### src/rtl/uart_tx_scheduler.sv
// uart_tx_scheduler: round-robin framer that serialises per-source packets
// (SYNC, HDR, payload, XOR checksum) onto a byte-wide UART transmitter.
module uart_tx_scheduler #(
    parameter int          NUM_SRC   = 3,
    parameter logic [7:0]  SYNC_BYTE = 8'hA5,
    parameter int          BUSY_TO   = 15
) (
    input  logic                   clk,
    input  logic                   reset,
    input  logic [NUM_SRC-1:0]     src_req,
    input  logic [4*NUM_SRC-1:0]   src_len,
    input  logic [64*NUM_SRC-1:0]  src_data,
    output logic [NUM_SRC-1:0]     src_ack,
    input  logic                   tx_busy,
    output logic [7:0]             tx_data_out,
    output logic                   tx_start_out,
    output logic                   sched_busy,
    output logic [1:0]             cur_src
);
    localparam logic [2:0] IDLE = 3'd0, LOAD = 3'd1, SEND = 3'd2, WAIT_HI = 3'd3, WAIT_LO = 3'd4, ACK = 3'd5;
    localparam int CW = $clog2(BUSY_TO + 1);
    logic [2:0]    state;
    logic [1:0]    grant, last_grant, nxt;
    logic          found;
    logic [2:0]    j;
    logic [3:0]    len, idx, sl;
    logic [7:0]    chk, hdr, cur_byte;
    logic [63:0]   pay;
    logic [CW-1:0] cnt;
    logic          is_chk;
    // Round-robin search: lowest offset from last_grant+1 wins.
    always_comb begin
        nxt = '0;
        found = 1'b0;
        j = '0;
        for (int k = NUM_SRC - 1; k >= 0; k--) begin
            j = {1'b0, last_grant} + 3'd1 + 3'(k);
            if (j >= 3'(NUM_SRC)) j = j - 3'(NUM_SRC);
            if (src_req[j[1:0]]) begin
                nxt = j[1:0];
                found = 1'b1;
            end
        end
    end
    assign sl       = src_len[4*grant +: 4];
    assign hdr      = {2'b00, grant, len};
    assign is_chk   = idx == len + 4'd2;
    // Payload register shifts right as bytes go out, so byte 0 is always pay[7:0].
    assign cur_byte = idx == 4'd0 ? SYNC_BYTE : idx == 4'd1 ? hdr : is_chk ? chk : pay[7:0];
    assign tx_start_out = state == SEND;
    assign tx_data_out  = state == SEND ? cur_byte : 8'h00;
    assign sched_busy   = state != IDLE;
    assign cur_src      = state == IDLE ? 2'd0 : grant;
    for (genvar i = 0; i < NUM_SRC; i++) begin : g_ack
        assign src_ack[i] = state == ACK && grant == 2'(i);
    end
    always_ff @(posedge clk) begin
        if (reset) begin
            state      <= IDLE;
            grant      <= '0;
            last_grant <= 2'(NUM_SRC - 1);
            len        <= '0;
            idx        <= '0;
            chk        <= '0;
            cnt        <= '0;
            pay        <= '0;
        end else begin
            case (state)
                IDLE: if (found) begin
                    grant <= nxt;
                    state <= LOAD;
                end
                LOAD: begin
                    len   <= sl > 4'd8 ? 4'd8 : sl;
                    pay   <= src_data[64*grant +: 64];
                    idx   <= '0;
                    chk   <= '0;
                    state <= SEND;
                end
                SEND: begin
                    if (idx != 4'd0 && !is_chk) chk <= chk ^ cur_byte;
                    if (idx >= 4'd2 && !is_chk) pay <= pay >> 8;
                    cnt   <= '0;
                    state <= WAIT_HI;
                end
                WAIT_HI: if (tx_busy || cnt == CW'(BUSY_TO - 1)) state <= WAIT_LO;
                         else cnt <= cnt + 1'b1;
                WAIT_LO: if (!tx_busy) begin
                    if (is_chk) state <= ACK;
                    else begin
                        idx   <= idx + 1'b1;
                        state <= SEND;
                    end
                end
                ACK: begin
                    last_grant <= grant;
                    state      <= IDLE;
                end
                default: state <= IDLE;
            endcase
        end
    end
endmodule

### config.mk
export PLATFORM = ihp-sg13g2
export DESIGN_NAME = uart_tx_scheduler
export DESIGN_NICKNAME = d
export VERILOG_FILES = /design/src/rtl/uart_tx_scheduler.sv
export SDC_FILE = /design/constraint.sdc
export NUM_CORES = 1
export LEC_CHECK = 0
export BUFFER_PORTS_ARGS = -buffer_cell sg13g2_buf_1
export CAP_MARGIN = 20
export CORE_MARGIN = 20
export CORE_UTILIZATION = 58
export DETAILED_ROUTE_END_ITERATION = 10
export PLACE_DENSITY = 0.84
export SLEW_MARGIN = 20
export SYNTH_ARGS = -nofsm -noshare
export SYNTH_HDL_FRONTEND = slang
export SYNTH_SLANG_ARGS = --single-unit
### constraint.sdc
create_clock -name clk -period 2.72 [get_ports clk]
set_clock_uncertainty 0.05 [all_clocks]
set_input_delay 0.816 -clock clk [delete_from_list [all_inputs] [get_ports clk]]
set_output_delay 0.816 -clock clk [all_outputs]
set_load 0.05 [all_outputs]
==> impl_summary.log, run 1 <==
[metrics] remaining design rule violation count: 0
[metrics] number of CTS-inserted buffers: 17
[metrics] insertion delay of the later-clocked pin in the worst-skew pair: 0.30 ns
[metrics] Metal2 Wirelength: roughly 15000 um
[metrics] number of pins with negative max-slew slack in the final report: 0
[metrics] commonest non-fill, non-tap cells in the layout: sg13g2_buf_1, sg13g2_a21oi_1, sg13g2_nor2_1
[metrics] number of setup violations in the final report: 0
[metrics] die area: around 0.034 mm2
[metrics] setup repair after global routing missed its margin: no
[metrics] clock network fraction of design power: between 20% and 30%
[metrics] cell-internal power: ~0.0035 W
[metrics] Via-to-Cell Ratio: about 5.9
[metrics] Clock Sink Count: slightly above 90
[metrics] Lkg Pwr: 400.5 nW
[metrics] pin count of the biggest net entering global routing: 17
[metrics] ratio of cells with drive above 1 in the final layout: under 10%
[metrics] placeable core region: approximately 0.02 mm2
[metrics] n_taps: 0
[metrics] maximum root-to-sink buffer count: 2
[metrics] headroom to the max-slew limit: slightly below 80%
[metrics] Initial Utilization: roughly 60%
[metrics] Port Buffers: 224
[metrics] chip width: approximately 180 um
[metrics] CP required: between 1.5 and 2 ns
[metrics] Switch Pwr: approximately 0.0011 W
[metrics] share of the clock period used by the worst path after layout: between 90 and 100%
[metrics] combinational group share of total power: 24.4%
[metrics] cell taking the most area after synthesis: sg13g2_dfrbpq_1
[metrics] cell area after technology mapping: between 0.01 and 0.015 mm2
[metrics] post-detailed-route count of antenna-violating nets: 0
[metrics] Worst EP arrival: 1.69 ns
[metrics] routed wire length: around 28000 um
[metrics] post-layout net count: about 1.4k
[metrics] std cell rows: 37
[metrics] clock tree from TritonCTS: done
[metrics] max-capacitance violation count: 0
[metrics] critical path launch point type: flop
[metrics] Overall Power: 0.004607 W
[metrics] CTS root buf: sg13g2_buf_8
[metrics] count of warnings emitted by yosys: 1
[metrics] amount of wire on Metal4 after detailed routing: between 1000 and 1500 um
[metrics] classification of the worst-slack hold path: flop to flop
[metrics] Congestion Overflow GR: 0
[metrics] starting DRC count in detailed routing: 458
[metrics] minimum clock period after layout: ~2.6 ns
[metrics] sequential share of power: 47.6%
[metrics] setup tns final: 0 ns
[metrics] biggest area contributors in the synthesized netlist: sg13g2_dfrbpq_1, sg13g2_mux2_1, sg13g2_a221oi_1
[metrics] largest driver fanout on the critical path: 8
[metrics] startpoint of the worst hold path: pay[39]$_SDFFE_PP0P_
[metrics] detailed placement HPWL: approximately 24000 um
[metrics] violations in the final reports: max-fanout violations
[metrics] Worst R2R Start: idx[2]$_SDFFE_PP0P_
[metrics] endpoint kind of the worst setup timing path: output port
[metrics] actual transition at the worst max-transition pin: a little over 0.5 ns
[metrics] H-tree levels: 4
[metrics] fill cell count: between 900 and 1k
[metrics] Seq/Total Area, Yosys: about 37%
[metrics] Crit Path Class: flop to output port
[metrics] number of max-fanout violations in the final report: 1
[metrics] synth-to-layout area growth: 24.84%
[metrics] multi-input combinational cell area: approximately 0.0065 mm2
[metrics] antenna violations before repair: 0
[metrics] number of ports placed on the die boundary: between 200 and 250
[metrics] vias in the first global route: 6770
[metrics] beginning of the critical path: idx[2]$_SDFFE_PP0P_
[metrics] Power per Cell Area: a little over 300 mW/mm2
[metrics] Die Y-Extent: approximately 180 um
[metrics] most common cell after layout, fill and taps aside: sg13g2_buf_1
[metrics] Metal3 routed wirelength: about 12000 um
[metrics] proportion of netlist area held by the largest area contributor: between 30% and 40%
[metrics] net switching share of the total power: between 20% and 30%
[metrics] average footprint of a synthesized cell: approximately 15 um2
[metrics] total vias in the final route: 6820
[metrics] final count of hold timing violations: 0
[metrics] count of antenna diodes in the layout: 0
[metrics] Max rail drop VDD: roughly 4.0 mV
[metrics] synthesis-stage register bit count: around 90
[metrics] status: complete, but fails checks
[metrics] combined flip-flop and latch cell area: 0.004458 mm2
[metrics] wire per inst: 24.21 um
[metrics] number of unique standard cell types used by synthesis: 31
[metrics] wire length of the first global-routing pass: roughly 44000 um
[metrics] number of cells produced by synthesis: 800
[metrics] Clock Pin Slew Worst Setup and Hold Paths: around 0.030 ns
[metrics] Total GRT Usage: around 11%
[metrics] Pre-Repair DR Iteration Count: 4
[metrics] max frequency: ~0.39 GHz
[metrics] final weighted congestion in routability-driven placement: 0.6273
==> power groups by stage <==
stage	logic [W]	clock network, W	registers (W)
2_1_floorplan	0.000916	0	0.00217
3_3_place_gp	0.00108	0	0.00220
3_5_place_dp	0.00110	0	0.00221
4_1_cts	0.00112	0.00131	0.00219
5_1_grt	0.00125	0.00135	0.00221
6_report	0.00112	0.00129	0.00219
==> layer usage <==
metal   vias to the layer above  part of all wire (%)  track usage (%)
Metal1                     3569                     -                -
Metal4                        0                   3.9           0.2815
Metal2                     3059                    54            29.58
Metal5                        -                     0                0
Metal3                      192                    42            16.36
==> cell families after synthesis <==
| logic type | Yosys count | share of synthesized area [%] |
|---|---|---|
| AO/OA/AOI/OAI | 209 | 19.47 |
| XOR/XNOR | 5 | 0.6063 |
| buffers and inverters | 105 | 8.609 |
| flip-flops | 91 | 37.24 |
| multiplexers | 70 | 10.61 |
| other | 1 | 0.06063 |
| AND/OR/NAND/NOR | 319 | 23.40 |
==> registers in the layout (all words and copies together), names as in the netlist <==
name,count
pay,64
chk,8
cnt,4
idx,4
len,4
state,3
grant,2
last_grant,2
==> synthesized netlist by cell type, drive strengths merged <==
| cell | instances |
|---|---|
| a221oi | 71 |
| nand3b | 6 |
| a21o | 3 |
| nor2b | 11 |
| nand4 | 5 |
| nand2b | 13 |
| a22oi | 15 |
| nor4 | 1 |
| o21ai | 15 |
| nand2 | 88 |
| xnor2 | 2 |
| xor2 | 3 |
| nor2 | 99 |
| and2 | 10 |
| or3 | 57 |
| nand3 | 9 |
| buf | 84 |
| nor3 | 13 |
| tiehi | 1 |
| or2 | 7 |
| dfrbpq | 91 |
| a21oi | 105 |
| mux2 | 70 |
| inv | 21 |
==> cell type report <==
cell class | instances | share of cell area [%]
multi-input cells | 603 | 43.33
flip-flops and latches | 91 | 29.83
repair buffers | 336 | 16.44
clock buffers | 17 | 5.014
tie cells | 91 | 4.419
inverters | 21 | 0.7891
clock inverters | 5 | 0.1821
==> worst max-delay path, stage by stage (launching register included) <==
cell and delay (ns):
sg13g2_dfrbpq_1 0.22, sg13g2_buf_1 0.13, sg13g2_and2_1 0.10, sg13g2_a22oi_1 0.10
sg13g2_a221oi_1 0.15, sg13g2_buf_2 0.12, sg13g2_buf_2 0.13, sg13g2_nand2_1 0.08
sg13g2_a221oi_1 0.14, sg13g2_buf_1 0.23
==> metrics by stage <==
step | setup WS [ns] | util, % | area, um2 | hold WS [ns] | cells
2_1_floorplan | 0.4414 | - | 12620 | 0.2234 | 890
3_3_place_gp | 0.2663 | 70.64 | 14130 | 0.2331 | 1138
3_5_place_dp | 0.2288 | 70.64 | 14130 | 0.2386 | 1138
4_1_cts | 0.08866 | 74.64 | 14930 | 0.2467 | 1163
5_1_grt | 0.03171 | 74.71 | 14950 | 0.2547 | 1164
6_report | 0.1592 | 74.71 | 14950 | 0.2449 | 1164
==> worst paths after layout <==
| kind | to | slack (ns) | cells past startpoint |
|---|---|---|---|
| worst max-delay path | tx_data_out[3] | 0.16 | 9 |
| worst min-delay path | pay[39]$_SDFFE_PP0P_ | 0.24 | 2 |
| worst max register to register | pay[49]$_SDFFE_PP0P_ | 0.69 | 13 |
| worst min register to register | pay[39]$_SDFFE_PP0P_ | 0.24 | 2 |
==> what timing repair did <==
| action | in CTS | in global routing |
|---|---|---|
| pin swaps | 1 | 1 |
| hold buffers | 0 | 0 |
| setup buffers | 3 | 1 |
| setup endpoints to repair | 5 | 5 |
| resized for setup | 0 | 2 |
(Power assumes the default switching activity.)
==> run 2, diff against run 1 <==
CORE_MARGIN = 17   (was 20)
CORE_UTILIZATION = 50   (was 58)
PLACE_DENSITY = 0.74   (was 0.84)
==> impl_summary.log, run 2 (same netlist as run 1, synthesis figures left out) <==
[metrics] std cell rows: 40 (was 37)
[metrics] CTS root buf: sg13g2_buf_8 (unchanged)
[metrics] count of antenna diodes in the layout: 0 (unchanged)
[metrics] worst hold path stage count: 2 (unchanged)
[metrics] cell-internal power: 0.003471 W (was 0.003468 W)
[metrics] post-detailed-route count of antenna-violating nets: 0 (unchanged)
[metrics] Clock Pin Slew Worst Setup and Hold Paths: 0.03 ns (about the same)
[metrics] number of ports placed on the die boundary: 225 (unchanged)
[metrics] Overall Power: 0.004608 W (was 0.004607 W)
[metrics] Max Used Layer: Metal4 (unchanged)
[metrics] actual transition at the worst max-transition pin: 0.5608 ns (was 0.5161 ns)
[metrics] commonest non-fill, non-tap cells in the layout: sg13g2_buf_1, sg13g2_a21oi_1, sg13g2_nor2_1 (unchanged)
[metrics] most common cell after layout, fill and taps aside: sg13g2_buf_1 (unchanged)
[metrics] clock tree from TritonCTS: done (unchanged)
[metrics] endpoint kind of the worst setup timing path: output port (unchanged)
[metrics] Initial Utilization: 51.39% (was 59.84%)
[metrics] classification of the worst-slack hold path: flop to flop (unchanged)
[metrics] capturing point of the worst reg2reg path: pay[32]$_SDFFE_PP0P_ (was pay[49]$_SDFFE_PP0P_)
[metrics] Die Y-Extent: 188.7 um (was 183.7 um)
[metrics] quantity of hold-fixing buffers added after cts: 0 (unchanged)
[metrics] synth-to-layout area growth: 24.46% (was 24.84%)
[metrics] number of max-fanout violations in the final report: 1 (unchanged)
[metrics] final weighted congestion in routability-driven placement: 0.5996 (was 0.6273)
[metrics] maximum root-to-sink buffer count: 2 (unchanged)
[metrics] slack of the worst reg-to-reg path: 0.57 ns (was 0.69 ns)
[metrics] n_taps: 0 (unchanged)
[metrics] pin count of the biggest net entering global routing: 17 (unchanged)
[metrics] Switch Pwr: 0.001137 W (was 0.001138 W)
[metrics] setup repair after global routing missed its margin: no (unchanged)
[metrics] Worst EP arrival: 1.70 ns (was 1.69 ns)
[metrics] beginning of the critical path: idx[2]$_SDFFE_PP0P_ (unchanged)
[metrics] Metal2 Wirelength: 15490 um (was 15240 um)
[metrics] Lkg Pwr: 591.2 nW (was 400.5 nW)
[metrics] flip-flop count of the largest register, all copies and words added: 64 (unchanged)
[metrics] worst hold margin: 0.2432 ns (was 0.2449 ns)
[metrics] sequential share of power: 47.6% (about the same)
[metrics] vias in the first global route: 6952 (was 6770)
[metrics] net switching share of the total power: 24.66% (was 24.71%)
[metrics] post-route non-filler standard cell count: 1152 (was 1164)
[metrics] die area: 0.03562 mm2 (was 0.03373 mm2)
[metrics] max-capacitance violation count: 0 (unchanged)
[metrics] remaining design rule violation count: 0 (unchanged)
[metrics] Metal3 routed wirelength: 11920 um (was 11840 um)
[metrics] violations in the final reports: max-fanout violations (unchanged)
[metrics] placed cell count: 1130 (was 1138)
[metrics] share of the clock period used by the worst path after layout: 94.33% (was 94.15%)
[metrics] Total GRT Usage: 10.64% (was 11.15%)
[metrics] Via-to-Cell Ratio: 5.775 (was 5.859)
[metrics] amount of wire on Metal4 after detailed routing: 736 um (was 1098 um)
[metrics] number of CTS-inserted buffers: 17 (unchanged)
[metrics] number of setup violations in the final report: 0 (unchanged)
[metrics] max frequency: 0.3897 GHz (was 0.3905 GHz)
[metrics] wire per inst: 24.43 um (was 24.21 um)
[metrics] Setup crit end: tx_data_out[1] (was tx_data_out[3])
[metrics] clock network fraction of design power: 28.0% (about the same)
[metrics] headroom to the max-slew limit: 77.63% (was 79.42%)
[metrics] final count of hold timing violations: 0 (unchanged)
[metrics] wire length of the first global-routing pass: 44450 um (was 43650 um)
[metrics] detailed placement HPWL: 23730 um (was 23510 um)
[metrics] number of pins with negative max-slew slack in the final report: 0 (unchanged)
[metrics] Max rail drop VDD: 8.453 mV (was 3.954 mV)
[metrics] combinational group share of total power: 24.4% (about the same)
[metrics] antenna violations before repair: 0 (unchanged)
[metrics] post-CTS setup repair buffer count: 0 (was 3)
[metrics] Worst R2R Start: idx[2]$_SDFFE_PP0P_ (unchanged)
[metrics] status: complete, but fails checks (unchanged)
[metrics] minimum clock period after layout: 2.566 ns (was 2.561 ns)
[metrics] Power per Cell Area: 309.3 mW/mm2 (was 308.3 mW/mm2)
[metrics] Congestion Overflow GR: 0 (unchanged)
[metrics] placeable core region: 0.02330 mm2 (was 0.02001 mm2)
[metrics] reg2reg path depth: 12 (was 13)
[metrics] chip width: 188.7 um (was 183.7 um)
[metrics] Crit Path Class: flop to output port (unchanged)
[metrics] registers with the most flip-flops: pay (64), chk (8) (unchanged)
[metrics] Pre-Repair DR Iteration Count: 5 (was 4)
[metrics] routed wire length: 28140 um (was 28180 um)
[metrics] post-CTS resize count: 0 (unchanged)
[metrics] CP required: 1.85 ns (about the same)
[metrics] ratio of cells with drive above 1 in the final layout: 2.778% (was 2.835%)
[metrics] largest driver fanout on the critical path: 8 (unchanged)
[metrics] starting DRC count in detailed routing: 418 (was 458)
[metrics] critical path launch point type: flop (unchanged)
[metrics] Clock Sink Count: 91 (unchanged)
[metrics] setup tns final: 0 ns (unchanged)
[metrics] post-layout net count: 1359 (was 1371)
[metrics] H-tree levels: 4 (unchanged)
[metrics] post-layout utilization of the core: 63.96% (was 74.71%)
[metrics] Port Buffers: 224 (unchanged)
[metrics] insertion delay of the later-clocked pin in the worst-skew pair: 0.30 ns (about the same)
[metrics] Reg with most FFs: pay (unchanged)
[metrics] total vias in the final route: 6653 (was 6820)
-- run 2: area by class of cell --
| cell class | count | area [um2] |
|---|---|---|
| clock buffer | 17 | 749.3 |
| clock inverter | 5 | 27.22 |
| fill | 1262 | 8397 |
| inverter | 21 | 117.9 |
| multi-input combinational | 603 | 6476 |
| sequential | 91 | 4458 |
| tie | 91 | 660.4 |
| timing repair buffer | 324 | 2411 |
-- run 2: worst min-delay path by stage --
| stage | from | to | slack, ns |
|---|---|---|---|
| 6_report | pay[9]$_SDFFE_PP0P_ | pay[9]$_SDFFE_PP0P_ | 0.24 |
| 5_1_grt | pay[42]$_SDFFE_PP0P_ | pay[42]$_SDFFE_PP0P_ | 0.26 |
| 4_1_cts | pay[31]$_SDFFE_PP0P_ | pay[31]$_SDFFE_PP0P_ | 0.25 |
| 3_5_place_dp | pay[31]$_SDFFE_PP0P_ | pay[31]$_SDFFE_PP0P_ | 0.24 |
| 3_3_place_gp | pay[32]$_SDFFE_PP0P_ | pay[32]$_SDFFE_PP0P_ | 0.23 |
| 2_1_floorplan | pay[2]$_SDFFE_PP0P_ | pay[2]$_SDFFE_PP0P_ | 0.22 |
-- run 2: power by group through the flow --
stage          logic, W  registers [W]  clock network (W)
6_report        0.00112        0.00220            0.00129
5_1_grt         0.00126        0.00221            0.00136
4_1_cts         0.00113        0.00220            0.00131
3_5_place_dp    0.00112        0.00221                  0
3_3_place_gp    0.00110        0.00221                  0
2_1_floorplan  0.000916        0.00217                  0
-- run 2: worst max-delay path, cell delays in order, from the launching register on --
cell and delay (ns):
sg13g2_dfrbpq_1 0.22, sg13g2_buf_1 0.14, sg13g2_and2_1 0.11, sg13g2_a22oi_1 0.09
sg13g2_a221oi_1 0.20, sg13g2_buf_1 0.20, sg13g2_nand2_1 0.08, sg13g2_a221oi_1 0.16
sg13g2_buf_2 0.19
-- run 2: routing by layer --
layer,track usage (%),vias up
Metal1,-,3548
Metal5,0,-
Metal2,28.05,2967
Metal4,0.2631,0
Metal3,15.74,138
-- run 2: metrics by stage --
| step | area [um2] | setup WS (ns) |
|---|---|---|
| 5_1_grt | 14900 | 0.001835 |
| 4_1_cts | 14890 | 0.08771 |
| 3_5_place_dp | 14110 | 0.4227 |
| 3_3_place_gp | 14110 | 0.4480 |
| 2_1_floorplan | 12620 | 0.4414 |
| 6_report | 14900 | 0.1542 |
